<file path="src/rtl/bluejay_frame_sched.sv">
// Two-pass (normal, then inverted for DC balance) line scheduler for one buffered source frame.
// Define BLUEJAY_SCHED_WDT_EN to build in the LINE_WAIT watchdog that drives the sticky error_o.
module bluejay_frame_sched #(
    parameter int LINES_PER_FRAME = 1280,
    parameter int LINE_GAP_CYCLES = 16,
    parameter int WDT_CYCLES      = 65535
) (
    input  logic        clk_i,
    input  logic        reset_i,
    input  logic        enable_i,
    input  logic        frame_avail_i,
    input  logic        fifo_empty_i,
    input  logic        line_done_i,
    output logic        new_frame_o,
    output logic        next_line_rdy_o,
    output logic        invert_o,
    output logic        frame_ack_o,
    output logic        busy_o,
    output logic [10:0] line_count_o,
    output logic [15:0] frame_count_o,
    output logic        error_o
);

    typedef enum logic [2:0] {
        IDLE,
        PASS_START,
        LINE_REQ,
        LINE_WAIT,
        LINE_GAP,
        PASS_END
    } state_t;

    localparam logic [10:0] LAST_LINE = 11'(LINES_PER_FRAME - 1);
    localparam logic [7:0]  LAST_GAP  = 8'(LINE_GAP_CYCLES - 1);

    state_t      state;
    state_t      state_next;
    logic [7:0]  gap_cnt;
    logic [7:0]  gap_cnt_next;
    logic [10:0] line_count_next;
    logic [15:0] frame_count_next;
    logic        new_frame_next;
    logic        next_line_rdy_next;
    logic        frame_ack_next;
    logic        invert_next;
    logic        wdt_expired;

`ifdef BLUEJAY_SCHED_WDT_EN
    localparam int              WDT_W    = $clog2(WDT_CYCLES + 1);
    localparam logic [WDT_W-1:0] WDT_LAST = WDT_W'(WDT_CYCLES - 1);

    logic [WDT_W-1:0] wdt_cnt;
    logic             error_q;

    // The counter sits at zero outside LINE_WAIT, so it starts fresh on every entry.
    assign wdt_expired = (state == LINE_WAIT) && !line_done_i && (wdt_cnt == WDT_LAST);

    always_ff @(posedge clk_i) begin
        if (reset_i) begin
            wdt_cnt <= '0;
            error_q <= 1'b0;
        end else begin
            if (state != LINE_WAIT) begin
                wdt_cnt <= '0;
            end else begin
                wdt_cnt <= wdt_cnt + WDT_W'(1);
            end
            if (wdt_expired) begin
                error_q <= 1'b1;
            end
        end
    end

    assign error_o = error_q;
`else
    localparam int unused_wdt_cycles = WDT_CYCLES;

    assign wdt_expired = 1'b0;
    assign error_o     = 1'b0;
`endif

    always_comb begin
        state_next         = state;
        gap_cnt_next       = gap_cnt;
        line_count_next    = line_count_o;
        frame_count_next   = frame_count_o;
        invert_next        = invert_o;
        new_frame_next     = 1'b0;
        next_line_rdy_next = 1'b0;
        frame_ack_next     = 1'b0;

        unique case (state)
            IDLE: begin
                if (enable_i && frame_avail_i) begin
                    state_next  = PASS_START;
                    invert_next = 1'b0;
                end
            end
            PASS_START: begin
                state_next = LINE_REQ;
            end
            LINE_REQ: begin
                if (!fifo_empty_i) begin
                    state_next         = LINE_WAIT;
                    next_line_rdy_next = 1'b1;
                end
            end
            LINE_WAIT: begin
                if (line_done_i) begin
                    if (line_count_o == LAST_LINE) begin
                        // Ack and count land in PASS_END so they never share a cycle with new_frame_o.
                        state_next = PASS_END;
                        if (invert_o) begin
                            frame_ack_next   = 1'b1;
                            frame_count_next = frame_count_o + 16'd1;
                        end
                    end else begin
                        state_next      = LINE_GAP;
                        line_count_next = line_count_o + 11'd1;
                        gap_cnt_next    = '0;
                    end
                end else if (wdt_expired) begin
                    state_next  = IDLE;
                    invert_next = 1'b0;
                end
            end
            LINE_GAP: begin
                if (gap_cnt == LAST_GAP) begin
                    state_next = LINE_REQ;
                end else begin
                    gap_cnt_next = gap_cnt + 8'd1;
                end
            end
            PASS_END: begin
                if (!invert_o) begin
                    invert_next = 1'b1;
                    state_next  = PASS_START;
                end else begin
                    invert_next = 1'b0;
                    state_next  = (enable_i && frame_avail_i) ? PASS_START : IDLE;
                end
            end
            default: begin
                state_next = IDLE;
            end
        endcase

        if (state_next == PASS_START) begin
            new_frame_next  = 1'b1;
            line_count_next = '0;
        end
    end

    always_ff @(posedge clk_i) begin
        if (reset_i) begin
            state           <= IDLE;
            gap_cnt         <= '0;
            new_frame_o     <= 1'b0;
            next_line_rdy_o <= 1'b0;
            invert_o        <= 1'b0;
            frame_ack_o     <= 1'b0;
            busy_o          <= 1'b0;
            line_count_o    <= '0;
            frame_count_o   <= '0;
        end else begin
            state           <= state_next;
            gap_cnt         <= gap_cnt_next;
            new_frame_o     <= new_frame_next;
            next_line_rdy_o <= next_line_rdy_next;
            invert_o        <= invert_next;
            frame_ack_o     <= frame_ack_next;
            busy_o          <= (state_next != IDLE);
            line_count_o    <= line_count_next;
            frame_count_o   <= frame_count_next;
        end
    end

endmodule

</file>
<file path="config.mk">
export PLATFORM = asap7
export DESIGN_NAME = bluejay_frame_sched
export DESIGN_NICKNAME = d
export VERILOG_FILES = /design/src/rtl/bluejay_frame_sched.sv
export SDC_FILE = /design/constraint.sdc
export NUM_CORES = 1
export LEC_CHECK = 0
export ABC_CLOCK_PERIOD_IN_PS = 550
export BUFFER_PORTS_ARGS = -buffer_cell BUFx2_ASAP7_75t_R
export CAP_MARGIN = 30
export CORE_MARGIN = 1
export CORE_UTILIZATION = 55
export CORNER = TC
export CTS_BUF_LIST = BUFx4_ASAP7_75t_R BUFx8_ASAP7_75t_R
export CTS_CLUSTER_SIZE = 14
export DETAILED_ROUTE_END_ITERATION = 7
export PLACE_DENSITY = 0.88
export REMOVE_ABC_BUFFERS = 1
export SLEW_MARGIN = 15
export SYNTH_ARGS = -nofsm -noshare
export SYNTH_HDL_FRONTEND = slang
export SYNTH_SLANG_ARGS = --single-unit
</file>
<file path="constraint.sdc">
# times in ps, capacitances in fF
create_clock -name clk_i -period 550 [get_ports clk_i]
set_input_delay 82.5 -clock clk_i [delete_from_list [all_inputs] [get_ports clk_i]]
set_output_delay 82.5 -clock clk_i [all_outputs]
set_load 1 [all_outputs]
</file>
<file path="asap7_excerpts/config.mk">
# Excerpt of asap7/config.mk
# The design's config.mk overrides what is set with ?=.
export DONT_USE_CELLS          = *x1p*_ASAP7* *xp*_ASAP7*
export DONT_USE_CELLS          += SDF* ICG*
export IO_PLACER_H             ?= M4
export IO_PLACER_V             ?= M5
export MIN_ROUTING_LAYER       ?= M2
export MIN_CLK_ROUTING_LAYER   ?= M4
export MAX_ROUTING_LAYER       ?= M7
</file>
<file path="asap7_excerpts/tech.lef">
# Excerpt of asap7/lef/asap7_tech_1x_201209.lef
LAYER M2
  TYPE ROUTING ;
  DIRECTION HORIZONTAL ;
  WIDTH 0.018 ;
  PITCH 0.045 0.036 ;
END M2
LAYER M3
  TYPE ROUTING ;
  DIRECTION VERTICAL ;
  PITCH 0.036 ;
  WIDTH 0.018 ;
END M3
LAYER M4
  TYPE ROUTING ;
  DIRECTION HORIZONTAL ;
  PITCH 0.048 ;
  WIDTH 0.024 ;
END M4
LAYER M5
  TYPE ROUTING ;
  DIRECTION VERTICAL ;
  PITCH 0.048 ;
  WIDTH 0.024 ;
END M5
LAYER M6
  TYPE ROUTING ;
  DIRECTION HORIZONTAL ;
  PITCH 0.064 ;
  WIDTH 0.032 ;
END M6
LAYER M7
  TYPE ROUTING ;
  DIRECTION VERTICAL ;
  PITCH 0.064 ;
  WIDTH 0.032 ;
  TYPE ROUTING ;
  DIRECTION VERTICAL ;
END M7
# Excerpt of asap7/lef/asap7sc7p5t_28_R_1x_220121a.lef
SITE asap7sc7p5t
  CLASS CORE ;
  SIZE 0.054 BY 0.270 ;
END asap7sc7p5t
</file>
<file path="asap7_excerpts/setRC.tcl">
# Excerpt of asap7/setRC.tcl
# Resistance in kohm and capacitance in fF, per um of wire. Final timing uses extracted values instead.
set_layer_rc -layer M2 -resistance 4.62311E-02 -capacitance 1.84542E-01
set_layer_rc -layer M3 -resistance 3.63251E-02 -capacitance 1.53955E-01
set_layer_rc -layer M4 -resistance 2.03083E-02 -capacitance 1.89434E-01
set_layer_rc -layer M5 -resistance 1.93005E-02 -capacitance 1.71593E-01
set_layer_rc -layer M6 -resistance 1.18619E-02 -capacitance 1.76146E-01
set_layer_rc -layer M7 -resistance 1.25311E-02 -capacitance 1.47030E-01
set_wire_rc -signal -resistance 3.23151E-02 -capacitance 1.73323E-01
set_wire_rc -clock -resistance 5.13971E-02 -capacitance 1.44549E-01
</file>
<file path="asap7_excerpts/cells.lib">
/* Parts of the Liberty data used for synthesis and timing (excerpt, values as in the source). It
   holds, for a selection of cell families, the type with the most instances after synthesis of run
   1. It also covers part of the worst setup path after synthesis of run 1. Some of that path's arcs
   have their delay table, with only the index points near the path's slews and loads. The other
   tables are samples, cut to their first index points. All files have the units and conditions of
   the first. Everything else is left out. */
/* asap7/lib/NLDM/asap7sc7p5t_AO_RVT_TT_nldm_211120.lib.gz */
library (asap7sc7p5t_AO_RVT_TT_nldm_211120) {
  delay_model : table_lookup;
  capacitive_load_unit (1,ff);
  leakage_power_unit : "1pW";
  time_unit : "1ps";
  voltage_unit : "1V";
  nom_temperature : 25;
  nom_voltage : 0.7;
  operating_conditions (PVT_0P7V_25C) {
    process : 1;
    temperature : 25;
    voltage : 0.7;
  }
  lu_table_template (delay_template_7x7_x1) {
    variable_1 : input_net_transition;
    variable_2 : total_output_net_capacitance;
  }
  cell (AOI21x1_ASAP7_75t_R) {
    area : 0.11664;
    pin (Y) {
      direction : output;
      function : "(!A1 * !B) + (!A2 * !B)";
      max_capacitance : 23.04;
      timing () {
        related_pin : "A2";
        timing_sense : negative_unate;
        timing_type : combinational;
        cell_rise (delay_template_7x7_x1) {
          index_1 ("10, 20, 40");
          index_2 ("0.36, 0.72");
          values ( \
            "10.205, 11.6247", \
            "12.4691, 14.1163", \
            "15.6743, 17.6764" \
          );
        }
      }
    }
    pin (A1) {
      direction : input;
      capacitance : 1.11252;
    }
    pin (A2) {
      direction : input;
      capacitance : 0.963289;
    }
    pin (B) {
      direction : input;
      capacitance : 1.13437;
    }
  }
}
/* asap7/lib/NLDM/asap7sc7p5t_INVBUF_RVT_TT_nldm_220122.lib.gz */
library (asap7sc7p5t_INVBUF_RVT_TT_nldm_211120) {
  lu_table_template (delay_template_7x7_x1) {
    variable_1 : input_net_transition;
    variable_2 : total_output_net_capacitance;
  }
  cell (BUFx6f_ASAP7_75t_R) {
    area : 0.1458;
    pin (Y) {
      direction : output;
      function : "A";
      max_capacitance : 184.32;
      timing () {
        related_pin : "A";
        timing_sense : positive_unate;
        timing_type : combinational;
        cell_fall (delay_template_7x7_x1) {
          index_1 ("5, 10, 20");
          index_2 ("2.88, 5.76");
          values ( \
            "15.8558, 18.1043", \
            "17.6858, 19.9362", \
            "21.2604, 23.4789" \
          );
        }
      }
    }
    pin (A) {
      direction : input;
      capacitance : 1.20287;
    }
  }
  cell (INVx1_ASAP7_75t_R) {
    area : 0.04374;
    leakage_power () {
      value : 51.1588;
    }
    pin (Y) {
      direction : output;
      function : "!A";
      max_capacitance : 46.08;
    }
    pin (A) {
      direction : input;
      capacitance : 0.619928;
    }
  }
}
/* asap7/lib/NLDM/asap7sc7p5t_SEQ_RVT_TT_nldm_220123.lib */
library (asap7sc7p5t_SEQ_RVT_TT_nldm_220123) {
  lu_table_template (delay_template_7x7) {
    variable_1 : input_net_transition;
    variable_2 : total_output_net_capacitance;
  }
  power_lut_template (passive_power_template_7x1) {
    variable_1 : input_transition_time;
  }
  cell (DFFHQNx1_ASAP7_75t_R) {
    area : 0.2916;
    leakage_power () {
      value : 229.737;
    }
    pin (QN) {
      direction : output;
      function : "IQN";
      max_capacitance : 46.08;
      timing () {
        related_pin : "CLK";
        timing_sense : non_unate;
        timing_type : rising_edge;
        cell_fall (delay_template_7x7) {
          index_1 ("5, 10, 20");
          index_2 ("2.88, 5.76");
          values ( \
            "58.9449, 71.3712", \
            "60.6831, 73.1098", \
            "63.9543, 76.3841" \
          );
        }
      }
    }
    pin (CLK) {
      direction : input;
      capacitance : 0.474736;
      internal_power () {
        when : "(!D * !QN)";
        fall_power (passive_power_template_7x1) {
          index_1 ("5, 10");
          values ( \
            "0.573837, 0.570405" \
          );
        }
      }
    }
    pin (D) {
      direction : input;
      capacitance : 0.558822;
    }
    ff (IQN,IQNN) {
      clocked_on : "CLK";
      next_state : "!D";
    }
  }
}
/* asap7/lib/NLDM/asap7sc7p5t_SIMPLE_RVT_TT_nldm_211120.lib.gz */
library (asap7sc7p5t_SIMPLE_RVT_TT_nldm_211120) {
  lu_table_template (delay_template_7x7_x1) {
    variable_1 : input_net_transition;
    variable_2 : total_output_net_capacitance;
  }
  cell (AND3x1_ASAP7_75t_R) {
    area : 0.08748;
    leakage_power () {
      value : 100.76;
    }
    pin (Y) {
      direction : output;
      function : "(A * B * C)";
      max_capacitance : 46.08;
    }
    pin (A) {
      direction : input;
      capacitance : 0.589755;
    }
    pin (B) {
      direction : input;
      capacitance : 0.553015;
    }
    pin (C) {
      direction : input;
      capacitance : 0.55229;
    }
  }
  cell (OR2x2_ASAP7_75t_R) {
    area : 0.08748;
    pin (Y) {
      direction : output;
      function : "(A) + (B)";
      max_capacitance : 92.16;
      timing () {
        related_pin : "A";
        timing_sense : positive_unate;
        timing_type : combinational;
        cell_fall (delay_template_7x7_x1) {
          index_1 ("10, 20, 40");
          index_2 ("1.44, 2.88");
          values ( \
            "24.6665, 28.09", \
            "27.2694, 30.695", \
            "31.9169, 35.3714" \
          );
        }
      }
    }
    pin (A) {
      direction : input;
      capacitance : 0.506717;
    }
    pin (B) {
      direction : input;
      capacitance : 0.520764;
    }
  }
  cell (OR3x1_ASAP7_75t_R) {
    area : 0.08748;
    leakage_power () {
      value : 98.7865;
    }
    pin (Y) {
      direction : output;
      function : "(A) + (B) + (C)";
      max_capacitance : 46.08;
    }
    pin (A) {
      direction : input;
      capacitance : 0.591509;
    }
    pin (B) {
      direction : input;
      capacitance : 0.553062;
    }
    pin (C) {
      direction : input;
      capacitance : 0.553348;
    }
  }
  cell (OR4x1_ASAP7_75t_R) {
    area : 0.10206;
    pin (Y) {
      direction : output;
      function : "(A) + (B) + (C) + (D)";
      max_capacitance : 46.08;
      timing () {
        related_pin : "A";
        timing_sense : positive_unate;
        timing_type : combinational;
        cell_fall (delay_template_7x7_x1) {
          index_1 ("40, 80");
          index_2 ("2.88, 5.76");
          values ( \
            "51.1899, 62.2446", \
            "60.4767, 71.8602" \
          );
        }
      }
    }
    pin (A) {
      direction : input;
      capacitance : 0.596175;
    }
    pin (B) {
      direction : input;
      capacitance : 0.551855;
    }
    pin (C) {
      direction : input;
      capacitance : 0.547777;
    }
    pin (D) {
      direction : input;
      capacitance : 0.567232;
    }
  }
  cell (OR4x2_ASAP7_75t_R) {
    area : 0.11664;
    pin (Y) {
      direction : output;
      function : "(A) + (B) + (C) + (D)";
      max_capacitance : 92.16;
      timing () {
        related_pin : "B";
        timing_sense : positive_unate;
        timing_type : combinational;
        cell_fall (delay_template_7x7_x1) {
          index_1 ("5, 10, 20");
          index_2 ("1.44, 2.88, 5.76");
          values ( \
            "43.1085, 47.8234, 55.2315", \
            "44.1778, 48.8869, 56.2745", \
            "46.3221, 51.0314, 58.4394" \
          );
        }
      }
    }
    pin (A) {
      direction : input;
      capacitance : 0.594252;
    }
    pin (B) {
      direction : input;
      capacitance : 0.551577;
    }
    pin (C) {
      direction : input;
      capacitance : 0.548324;
    }
    pin (D) {
      direction : input;
      capacitance : 0.565738;
    }
  }
  cell (OR5x1_ASAP7_75t_R) {
    area : 0.11664;
    pin (Y) {
      direction : output;
      function : "(A) + (B) + (C) + (D) + (E)";
      max_capacitance : 46.08;
      timing () {
        related_pin : "E";
        timing_sense : positive_unate;
        timing_type : combinational;
        cell_fall (delay_template_7x7_x1) {
          index_1 ("10, 20, 40, 80");
          index_2 ("0.72, 1.44, 2.88");
          values ( \
            "46.5301, 51.051, 58.3369", \
            "48.4148, 52.9409, 60.2208", \
            "51.6454, 56.1852, 63.4548", \
            "56.4926, 61.1164, 68.4875" \
          );
        }
      }
    }
    pin (A) {
      direction : input;
      capacitance : 0.516661;
    }
    pin (B) {
      direction : input;
      capacitance : 0.469667;
    }
    pin (C) {
      direction : input;
      capacitance : 0.468006;
    }
    pin (D) {
      direction : input;
      capacitance : 0.468636;
    }
    pin (E) {
      direction : input;
      capacitance : 0.505944;
    }
  }
}
</file>
# Word-level counts from Yosys, hierarchy flattened
# Index checks and enable logic that the tools add are counted.
op_classes:
  eq_ne: 12
  n_addsub: 3
  bitwise: 4
  reduce_logical: 12
  mux: 18
ops:
  columns: ["op", "count"]
  rows:
  - ["two-way mux 8 bit", 3]
  - ["one-hot mux 3 bit (6 select lines)", 1]
  - ["adder 16 x 1 -> 16 bit (second input constant)", 1]
  - ["one-hot mux 8 bit (2 select lines)", 1]
  - ["two-way mux 3 bit", 4]
  - ["adder 11 x 1 -> 11 bit (second input constant)", 1]
  - ["equality test 11 bit (second input constant)", 1]
  - ["adder 8 x 1 -> 8 bit (second input constant)", 1]
  - ["equality test 8 x 4 -> 1 bit (second input constant)", 1]
  - ["two-way mux 1 bit", 8]
  - ["inequality test 2 bit (second input constant)", 4]
  - ["AND reduction 4 bit", 2]
  - ["equality test 3 x 1 -> 1 bit (second input constant)", 2]
  - ["equality test 3 x 2 -> 1 bit (second input constant)", 2]
  - ["equality test 3 bit (second input constant)", 2]
  - ["inverter 1 bit", 4]
  - ["nonzero test 2 bit", 2]
  - ["OR reduction 2 bit", 2]
  - ["OR reduction 4 bit", 1]
  - ["logical NOT 3 bit", 1]
  - ["AND reduction 3 bit", 1]
  - ["nonzero test 3 bit", 1]
  - ["one-hot mux 1 bit (2 select lines)", 1]
  - ["AND reduction 2 bit", 1]
  - ["logical AND 1 bit", 1]
word_totals:
  input_bits: 6
  wordCells: 58
  register_bits: 43

# Depth between registers and ports, before layout
# Gate-level depths: netlist of run 1.
depth:
  depth_word: 6
  ltp_mapped: 6
  ltp_nobuf: 5

# Worst setup path before layout of run 1
# No wires, ideal clock.
synth_path:
  path_type: "reg-to-reg"
  from: "reg line_count_o[0]"
  to: "reg frame_count_o[14]"
  synth_period_minus_slack_ps: 304.8
  t_required_ps: 529.2
  setup_slack_ps: 245.2
  t_arrival_ps: 284.0
  stages_incl_launch_ff: 7
  setup_time_ps: 20.8
  path_cell_list: "DFFHQNx1 OR4x1 OR2x2 BUFx6f OR4x2 OR5x1 AOI21x1"
synth_between:
  elab_chain_cells: 2
synth_rtl:
  columns: ["item", "line", "rtl"]
  rows:
  - ["start, declared", "19", "output logic [10:0] line_count_o,"]
  - ["start signal, assigned", "173", "line_count_o <= line_count_next;"]
  - ["equality test 11 bit", "110", "if (line_count_o == LAST_LINE) begin"]
  - ["AND reduction 4 bit (no line)", null, null]
  - ["end signal, assigned", "174", "frame_count_o <= frame_count_next;"]
  - ["end, declared", "20", "output logic [15:0] frame_count_o,"]
# Every way passes these cells.
# A chain may end at the register's enable or synchronous reset.

# Final worst setup path of run 1
layout_path:
  from: "reg state[2]"
  to: "reg frame_count_o[14]"
layout_between:
  elab_chain_cells: 2
layout_rtl:
  columns: ["item", "line", "rtl"]
  rows:
  - ["start, declared", "36", "state_t state;"]
  - ["start signal, assigned", "166", "state <= state_next;"]
  - ["equality test 3 x 2 -> 1 bit", "92", "unique case (state)"]
  - ["AND reduction 4 bit (no line)", null, null]
# Every way passes these cells.

# The excerpt's cells in the synthesized netlist of run 1
synth_cells_by_type:
  columns: ["lib_cell", "count", "total_area_um2"]
  rows:
  - ["INVx1", 48, 2.100]
  - ["DFFHQNx1", 43, 12.539]
  - ["OR3x1", 25, 2.187]
  - ["AND3x1", 16, 1.400]
  - ["OR4x1", 15, 1.531]
  - ["OR2x2", 10, 0.875]
  - ["AOI21x1", 7, 0.816]
  - ["OR5x1", 6, 0.700]
  - ["BUFx6f", 1, 0.146]
  - ["OR4x2", 1, 0.117]
  - ["types not in the excerpt (19)", 106, 11.314]
  - ["total", 278, 33.724]

# Worst setup path after synthesis of run 1, arc by arc
# No wires, ideal clock.
synth_launch:
  path_type: "reg-to-reg"
  launch_clock_arrival_ps: 0.0
synth_arcs:
  columns: ["lib_cell", "arc", "edge_in_out", "in_slew_ps", "load_fF", "arc_delay_ps", "out_arrival_ps"]
  rows:
  - ["DFFHQNx1", "CLK to QN", "rise to fall", 0.0, 4.51, 64.2, 64.2]
  - ["OR4x1", "A to Y", "fall to fall", 45.3, 3.04, 53.0, 117.3]
  - ["OR2x2", "A to Y", "fall to fall", 30.1, 1.20, 29.1, 146.3]
  - ["BUFx6f", "A to Y", "fall to fall", 10.8, 4.76, 19.4, 165.8]
  - ["OR4x2", "B to Y", "fall to fall", 10.1, 4.82, 53.9, 219.6]
  - ["OR5x1", "E to Y", "fall to fall", 29.4, 0.96, 51.5, 271.1]
  - ["AOI21x1", "A2 to Y", "fall to rise", 18.0, 0.56, 12.9, 284.0]
synth_capture:
  t_arrival_ps: 284.0
  t_required_ps: 529.2
  setup_slack_ps: 245.2

==> results.json, run 1 <==
{
  "fmax_mhz": 2950,
  "required_ps": 595,
  "hold_path_class": "reg2reg",
  "io_buffers": 37,
  "clkLatencyLatePin_ps": 58,
  "rsz0062_at_grt": "false",
  "postCtsSetupRepairBufs": 0,
  "max-vdd-ir-drop_v": 0.00115,
  "avgViaCountPerCell": 6.72,
  "finClkSkew_ps": 3.80,
  "hold_buffers": 0,
  "core.rowCount": 28,
  "area_growth_pct": 13.2,
  "ys_warn_count": 1,
  "yosysTopAreaCell": "DFFHQNx1",
  "synth_cell_types": 29,
  "hold_violations": 0,
  "gp_congestion": 0.529,
  "cts_tree": "built",
  "placement.setup.worst_slack_ps": 214,
  "grt_overflow": 0,
  "worstMarginPinSlew_ps": 151,
  "clock_path_buffers": 2,
  "crit_family": "simple AND/OR/NAND/NOR gates",
  "path_buf_inv": 1,
  "cts_buffers": 5,
  "wl_m4_um": 46,
  "wl_m3_um": 284,
  "cts_resized": 0,
  "setup_viol": 0,
  "status": "finished, final reports clean",
  "end_kind": "flip-flop",
  "finalNetCount": 318,
  "routedWlPerCell_um": 1.62,
  "n_antenna_cell": 0,
  "cp_max_fo": 13,
  "syn_avg_cell_area_um2": 0.121,
  "synth_flop_cell": "DFFHQNx1",
  "vias": 2481,
  "p_seq_frac": 0.579,
  "drv_slew": 0,
  "crit_arrival_ps": 384,
  "initial_core_util": 0.574,
  "combPwrFrac": 0.049,
  "htreeDepth": 2,
  "syn-cell-area_um2": 33.7,
  "synth_top_area_share": 0.372,
  "grt_max_degree": 21,
  "wl_um": 599,
  "clk_pin_slew_ps": 25,
  "drc": 0,
  "slew-limit-headroom": 0.528,
  "p_sw_frac": 0.227,
  "start_kind": "flip-flop",
  "drt-m2-wl_um": 249,
  "crit_type": "reg2reg",
  "crit_chain": "INVx1 -> OR4x1 -> OR4x2 -> OR5x1 -> AOI21x1",
  "seq_area_frac_synth": 0.372,
  "cp_slowest_cell": "DFFHQNx1",
  "core_um2": 58.8,
  "fin_util": 0.650,
  "internal-power_mw": 0.126,
  "maxCapViolCount": 0,
  "netlist_instances": 278,
  "p_leak_nw": 36.1,
  "ys_seq_elements": 43,
  "hpwlAfterDp_um": 449,
  "gr-usage-all-layers": 0.0778,
  "grt_pass1_vias": 2312,
  "die_h_um": 9.83,
  "fin_ws_ps": 211,
  "period_share": 0.617,
  "dieArea_um2": 96.6,
  "cts-root-buf": "BUFx4",
  "synthTopCellsByArea": "DFFHQNx1 37%, OR3x1 6.5%, INVx1 6.2%",
  "clock-sinks": 43,
  "power.density_nw_per_um2": 4250,
  "drive_above_1_share": 0.307,
  "max_stage_delay_ps": 91,
  "first_pass_iters": 4,
  "dr.first_iter.drc_count": 88,
  "ant_nets": 0,
  "pin_count": 39,
  "period_minus_slack_ps": 339,
  "p_sw_mw": 0.0369,
  "grt_pass1_wl_um": 998,
  "power_frac_clock": 0.372,
  "die_w_um": 9.83,
  "synthArstFlopShare": 0,
  "finalSetupTns_ps": 0
}
[flip-flops by register name (all words and copies together), names as in the netlist]
register	flops
busy_o	1
frame_ack_o	1
frame_count_o	16
gap_cnt	8
invert_o	1
line_count_o	11
new_frame_o	1
next_line_rdy_o	1
state	3
[metrics by stage]
stage	area (um2)	hold WS, ps	power, mW	instances
CTS	38.2	54.9	0.163	369
global route	38.2	54.9	0.166	369
floorplan	32.9	52.5	0.103	268
finish	38.2	54.3	0.162	369
global placement	37.2	54.2	0.106	361
detailed placement	37.2	55.2	0.106	361
[worst paths after layout]
kind / from / to / slack, ps / cells after the start
worst max-delay path: state[2] / frame_count_o[14] / 211 / 5
worst min-delay path: gap_cnt[7] / gap_cnt[7] / 54 / 1
worst max register to register: state[2] / frame_count_o[14] / 211 / 5
worst min register to register: gap_cnt[7] / gap_cnt[7] / 54 / 1
[cell usage after synthesis (6+ instances only)]
master	number
OR4x1	15
AND4x1	8
OR2x2	10
AOI21x1	7
XNOR2x2	8
OR5x1	6
INVx1	48
AO21x1	9
OAI21x1	11
BUFx2	8
OA21x2	13
AND2x2	12
OR3x1	25
NOR2x1	11
NAND2x1	8
AND3x1	16
DFFHQNx1	43
[kinds of logic after synthesis]
kind of cell    synth area share
other cells              0.00130
compound gates             0.175
flops                      0.372
xor+xnor                  0.0380
buf+inv                   0.0865
simple gates               0.328
[power by group through the flow]
stage          clock network, mW  registers [mW]  logic (mW)
3_5_place_dp                   0          0.0980     0.00799
4_1_cts                   0.0608          0.0941     0.00800
3_3_place_gp                   0          0.0980     0.00792
2_1_floorplan                  0          0.0979     0.00539
5_1_grt                   0.0634          0.0941     0.00839
6_report                  0.0604          0.0941     0.00795
[worst reg2reg max path: cells and delay by family, from the launching register on]
family | cells | stage delay [ps]
buffers and inverters | 1 | 29
AO/OA/AOI/OAI | 1 | 14
flip-flops | 1 | 91
AND/OR/NAND/NOR | 3 | 193
[cells in the final DEF (no fill, tap or decap), drive strengths merged, types with 8 or more instances in the layout]
cell,count
OR2,10
OR4,16
OR3,25
INV,49
NOR2,11
XNOR2,8
AO21,9
NAND2,8
AND4,8
AND2,12
AND3,16
BUF,44
OAI21,11
OA21,13
DFFHQN,43
[metal layers]
metal,GRT usage,vias to the layer above,share of wire
M7,0,-,0
M6,0,0,0
M5,0.0252,0,0.032
M4,0.0258,21,0.077
M3,0.152,122,0.47
M2,0.176,1319,0.42
M1,-,1019,-
[cell type report]
cell class / count / area (um2)
tap: 56 / 1.63
multi-input combinational: 176 / 18.2
inverter: 48 / 2.10
clock buffer: 7 / 0.860
sequential: 43 / 12.5
clock inverter: 1 / 0.0875
fill: 344 / 20.6
timing repair buffer: 37 / 2.70
tie: 1 / 0.0437
(Power assumes the default switching activity.)
==> inputs of run 2 (changes only) <==
- ABC_AREA: unset -> 1
- ABC_CLOCK_PERIOD_IN_PS: 550 -> 290
- CORE_UTILIZATION: 55 -> 53
- clock period: 550 -> 290 ps (I/O delays scaled with it)
==> run 2 against run 1 <==
- critical path depth grew 3
- sequential share of layout area is 2.2 points lower
- combinational power grew to 3.3 times the previous value
- synthesized cell count up 7.6%
- non-clock buffer count grew 12
- global-route usage is 0.46 points lower
==> results.json, run 2 <==
{
  "nFillCells": 354,
  "seq_area_frac_synth": 0.357,
  "crit_chain": "NOR2x2 -> NAND2x2 -> NOR2x2 -> NAND2x1 -> NOR2x2 -> NAND2x1 -> AND2x2 -> OA21x2",
  "cp_slowest_cell": "DFFHQNx1",
  "drv_slew": 0,
  "wl_um": 549,
  "period_minus_slack_ps": 275,
  "p_sw_mw": 0.0748,
  "p_seq_frac": 0.590,
  "yosys-top-cells-count": "53 x INVx1, 48 x NOR2x1, 43 x DFFHQNx1, 32 x NAND2x1, 20 x AND3x1",
  "ys_seq_elements": 43,
  "max-vdd-ir-drop_v": 0.00250,
  "cts-root-buf": "BUFx4",
  "gp_congestion": 0.549,
  "rsz0062_at_grt": "false",
  "synth_cell_types": 27,
  "grt_pass1_vias": 2357,
  "start_kind": "flip-flop",
  "grt_pass1_wl_um": 982,
  "crit_arrival_ps": 322,
  "cts_tree": "built",
  "reg_top3": "frame_count_o x16, line_count_o x11, gap_cnt x8",
  "syn_avg_cell_area_um2": 0.118,
  "initial_core_util": 0.554,
  "final_cell_mix": "53 x INVx1, 48 x NOR2x1, 43 x DFFHQNx1",
  "grt_max_degree": 17,
  "avgViaCountPerCell": 5.83,
  "gr-usage-all-layers": 0.0732,
  "die_w_um": 10.1,
  "cts_resized": 0,
  "netlist_instances": 299,
  "hpwlAfterDp_um": 454,
  "fin_area_um2": 40.9,
  "synth_flop_cell": "DFFHQNx1",
  "period_share": 0.950,
  "ys_warn_count": 1,
  "crit_path_frequent_cell": "NOR2x2",
  "synthArstFlopShare": 0,
  "pin_count": 39,
  "drc": 0,
  "synth_xor_area_frac": 0.00912,
  "hold_path_class": "in2reg",
  "finClkSkew_ps": 3.76,
  "finalNetCount": 355,
  "clock-sinks": 43,
  "synth_top_area_share": 0.357,
  "n_antenna_cell": 0,
  "synth_fa_ha_area_frac": 0,
  "postCtsSetupRepairBufs": 0,
  "required_ps": 336,
  "grt_overflow": 0,
  "worstMarginPinSlew_ps": 94.1,
  "synth_comb_area_leader": "simple AND/OR/NAND/NOR gates",
  "routedWlPerCell_um": 1.35,
  "internal-power_mw": 0.228,
  "vias": 2379,
  "hold_violations": 0,
  "yosysTopAreaCell": "DFFHQNx1",
  "whs_ps": 15.8,
  "end_kind": "flip-flop",
  "cp_max_fo": 5,
  "finalSetupTns_ps": 0,
  "cts_buffers": 5,
  "power_frac_clock": 0.323,
  "area_growth_pct": 16.2,
  "first_pass_iters": 4,
  "post_dp_cell_area_um2": 40.1,
  "dr.first_iter.drc_count": 12,
  "status": "finished, final reports clean",
  "post-synth-top-count-cell": "INVx1",
  "dieArea_um2": 103,
  "largest_reg_flops": 16,
  "htreeDepth": 2,
  "clk_pin_slew_ps": 25,
  "clock_path_buffers": 2,
  "clkLatencyLatePin_ps": 57,
  "max_stage_delay_ps": 70,
  "synthTopCellsByArea": "DFFHQNx1 36%, NOR2x1 12%, NAND2x1 8.0%",
  "largest_register": "frame_count_o",
  "power.density_nw_per_um2": 7410,
  "ant_nets": 0,
  "core.rowCount": 29,
  "synthSimpleGateAreaFrac": 0.408,
  "combPwrFrac": 0.087,
  "crit_family": "simple AND/OR/NAND/NOR gates",
  "crit_type": "reg2reg",
  "p_sw_frac": 0.247,
  "synth_compound_area_frac": 0.140,
  "drive_above_1_share": 0.297,
  "maxCapViolCount": 0,
  "io_buffers": 37,
  "core_um2": 63.4,
  "setup_viol": 0,
  "slew-limit-headroom": 0.706,
  "hold_buffers": 0,
  "layout_commonest_cell": "INVx1",
  "die_h_um": 10.1,
  "p_leak_nw": 37.5,
  "fmax_mhz": 3630,
  "syn-cell-area_um2": 35.2,
  "path_buf_inv": 0
}
-- run 2: changes by cell type after synthesis, sizes merged, moves of 8 or more --
cell / change
NOR2: +44
OR4: -15
XNOR2: -8
OR2: -8
OR3: -22
NAND2: +28
INV: +8
-- run 2: logic make-up after synthesis --
group                  after synthesis
AND/OR/NAND/NOR                    146
buffers and inverters               62
AO/OA/AOI/OAI                       45
flip-flops                          43
XOR/XNOR                             2
other                                1
-- run 2: worst paths after layout --
check | startpoint | endpoint | slack, ps | depth (start not counted)
worst max-delay path | line_count_o[0] | frame_count_o[8] | 15 | 8
worst min-delay path | fifo_empty_i | next_line_rdy_o | 16 | 3
worst max register to register | line_count_o[0] | frame_count_o[8] | 15 | 8
worst min register to register | frame_count_o[1] | frame_count_o[1] | 58 | 1
-- run 2: area by class of cell --
cell class	instances	area, um2	share of cell area
Tap cell	58	1.69	0.0414
Multi-Input combinational cell	193	19.6	0.479
Timing Repair Buffer	49	3.75	0.0917
Inverter	56	2.51	0.0614
Clock inverter	2	0.146	0.00357
Sequential cell	43	12.5	0.307
Tie cell	1	0.0437	0.00107
Clock buffer	6	0.612	0.0150
-- run 2: stage by stage --
step           cells  total power, mW   util  worst slack, ps
3_3_place_gp     400            0.213  0.632             18.3
4_1_cts          408            0.305  0.644             13.8
3_5_place_dp     400            0.213  0.632             14.1
6_report         408            0.303  0.644             14.6
2_1_floorplan    293            0.205      -             5.84
5_1_grt          408            0.311  0.644             4.44
-- run 2: worst min-delay path: cells and delay by family --
kind	cells	cell delay [ps]
buffers and inverters	1	14
AND/OR/NAND/NOR	2	29
-- run 2: layer usage --
layer | up-vias | routed length, um | global-route usage
M5 | 0 | 18 | 0.0228
M4 | 21 | 47 | 0.0288
M7 | - | 0 | 0
M2 | 1246 | 217 | 0.161
M3 | 92 | 265 | 0.144
M1 | 1020 | - | -
M6 | 0 | 0 | 0
-- run 2: power groups by stage --
| stage | clock network (mW) | registers (mW) | logic, mW |
|---|---|---|---|
| after global placement | 0 | 0.186 | 0.0262 |
| after global routing | 0.104 | 0.179 | 0.0278 |
| after CTS | 0.0992 | 0.179 | 0.0266 |
| after floorplan | 0 | 0.186 | 0.0180 |
| final | 0.0978 | 0.179 | 0.0265 |
| after detailed placement | 0 | 0.186 | 0.0266 |
==> inputs of run 3 (changes only) <==
- CORE_UTILIZATION: 53 -> 52
- CTS_BUF_LIST: BUFx4_ASAP7_75t_R BUFx8_ASAP7_75t_R -> BUFx16f_ASAP7_75t_R
- PLACE_DENSITY: 0.88 -> 0.78
==> run 3 against run 2 <==
- cell count is the same
- combinational power down 3%
- wire length increased by 2.9%
- non-clock buffer count decreased by 2
- register-to-register slack hardly changed
- power increased by 34%
- clock-buffer cell count shrank 1
- sequential share of layout area fell by 0.76 points
- first-iteration DRC count rose by 67%
- critical path depth is 1 lower
- die area rose by 1.5%
- critical endpoint is now line_count_o[6]
- largest cell class unchanged
- largest power group is now clock
==> results.json, run 3 (synthesized netlist as in run 2, its figures left out) <==
{
  "clk_pin_slew_ps": 11,
  "pin_count": 39,
  "slew-limit-headroom": 0.748,
  "core.rowCount": 30,
  "clock_path_buffers": 2,
  "placement.setup.worst_slack_ps": 6.05,
  "wl_um": 565,
  "crit_chain": "NOR3x1 -> NAND2x1 -> AOI21x1 -> BUFx3 -> NAND2x2 -> OR2x2 -> AND3x1",
  "n_antenna_cell": 0,
  "ant_nets": 0,
  "r2r_slack_ps": 14,
  "initial_core_util": 0.532,
  "grt_pass1_wl_um": 958,
  "max_stage_delay_ps": 72,
  "maxCapViolCount": 0,
  "hold_violations": 0,
  "reg_top3": "frame_count_o x16, line_count_o x11, gap_cnt x8",
  "gr-usage-all-layers": 0.0715,
  "cp_max_fo": 8,
  "routedWlPerCell_um": 1.38,
  "drv_slew": 0,
  "clkLatencyLatePin_ps": 41,
  "grt_max_degree": 17,
  "end_kind": "flip-flop",
  "htreeDepth": 2,
  "regToRegEndpoint": "line_count_o[6]",
  "cts_buffers": 5,
  "drive_above_1_share": 0.296,
  "area_growth_pct": 19.2,
  "die_w_um": 10.2,
  "grt_pass1_vias": 2305,
  "required_ps": 318,
  "fmax_mhz": 3630,
  "period_share": 0.951,
  "finClkSkew_ps": 2.84,
  "vias": 2382,
  "crit_start": "state[1]",
  "crit_arrival_ps": 304,
  "avgViaCountPerCell": 5.84,
  "reg2reg_depth": 7,
  "gp_congestion": 0.517,
  "final_cell_mix": "53 x INVx1, 48 x NOR2x1, 43 x DFFHQNx1",
  "grt_overflow": 0,
  "crit_end": "line_count_o[6]",
  "finalNetCount": 353,
  "status": "finished, final reports clean",
  "cts_tree": "built",
  "postCtsSetupRepairBufs": 0,
  "p_leak_nw": 39.2,
  "cts-root-buf": "BUFx16f",
  "dr.first_iter.drc_count": 20,
  "hpwlAfterDp_um": 440,
  "die_h_um": 10.2,
  "power.density_nw_per_um2": 9670,
  "first_pass_iters": 2,
  "r2r-start": "state[1]",
  "start_kind": "flip-flop",
  "crit_family": "simple AND/OR/NAND/NOR gates",
  "path_buf_inv": 1,
  "max-vdd-ir-drop_v": 0.00342,
  "largest_reg_flops": 16,
  "io_buffers": 37,
  "core_um2": 66.0,
  "worstMarginPinSlew_ps": 80.8,
  "rsz0062_at_grt": "false",
  "finalSetupTns_ps": 0,
  "clock-sinks": 43,
  "period_minus_slack_ps": 276,
  "crit_type": "reg2reg",
  "path_depth": 7,
  "fin_ws_ps": 14.2,
  "hold_path_class": "in2reg",
  "setup_viol": 0,
  "drc": 0,
  "dieArea_um2": 105,
  "cp_slowest_cell": "DFFHQNx1",
  "layout_commonest_cell": "INVx1",
  "largest_register": "frame_count_o"
}
==> run 3: cell types whose count changed in the layout (fill, tap and decap cells not counted) <==
cell,delta
BUFx4,-6
NAND2x1,-1
INVx6,+1
BUFx16f,+5
INVx3,-1
BUFx3,-2
INVx2,+1
NAND2x2,+1
==> run 3: area by class of cell <==
type / count / area [um2]
Fill cell: 369 / 24.1
Multi-Input combinational cell: 193 / 19.6
Sequential cell: 43 / 12.5
Timing Repair Buffer: 47 / 3.57
Inverter: 56 / 2.51
Tap cell: 60 / 1.75
Clock buffer: 5 / 1.60
Clock inverter: 3 / 0.248
Tie cell: 1 / 0.0437
==> run 3: tightest hold or removal path, delay by kind of cell <==
family	cells	cell delay, ps
AND/OR/NAND/NOR	2	28
buffers and inverters	1	14
==> run 3: power breakdown <==
group          leakage [nW]  total, mW  switching (mW)  internal [mW]
clock network          2.84      0.197          0.0734          0.124
logic                  26.9     0.0256          0.0153         0.0103
registers              9.42      0.182         0.00181          0.180
total                  39.2      0.405          0.0906          0.315
==> run 3: worst min path at each step <==
stage,from,endpoint,slack [ps],depth (start not counted)
after floorplan,reset_i,busy_o,38,1
after CTS,fifo_empty_i,next_line_rdy_o,34,3
after global placement,frame_count_o[1],frame_count_o[1],59,1
after detailed placement,frame_count_o[1],frame_count_o[1],61,1
final,fifo_empty_i,next_line_rdy_o,34,3
after global routing,fifo_empty_i,next_line_rdy_o,35,3
==> run 3: repair_timing <==
item,CTS,global route
hold endpoints to repair,0,0
hold buffers,0,0
setup endpoints to repair,0,2
resized for setup,0,1
==> run 3: per-stage QoR <==
stage / hold slack [ps] / utilization / cells / area [um2] / total power [mW]
finish: 34.1 / 0.634 / 408 / 41.9 / 0.405
global route: 35.2 / 0.634 / 408 / 41.9 / 0.414
CTS: 33.6 / 0.634 / 408 / 41.8 / 0.408
detailed placement: 60.6 / 0.606 / 400 / 40.0 / 0.212
global placement: 58.6 / 0.606 / 400 / 40.0 / 0.212
floorplan: 38.2 / - / 293 / 34.7 / 0.205
==> run 3: metal layers <==
| layer | wire length [um] | track usage | vias up |
|---|---|---|---|
| M7 | 0 | 0 | - |
| M6 | 0 | 0 | 0 |
| M5 | 21 | 0.0234 | 0 |
| M4 | 57 | 0.0292 | 26 |
| M3 | 265 | 0.142 | 107 |
| M2 | 220 | 0.154 | 1233 |
| M1 | - | - | 1016 |
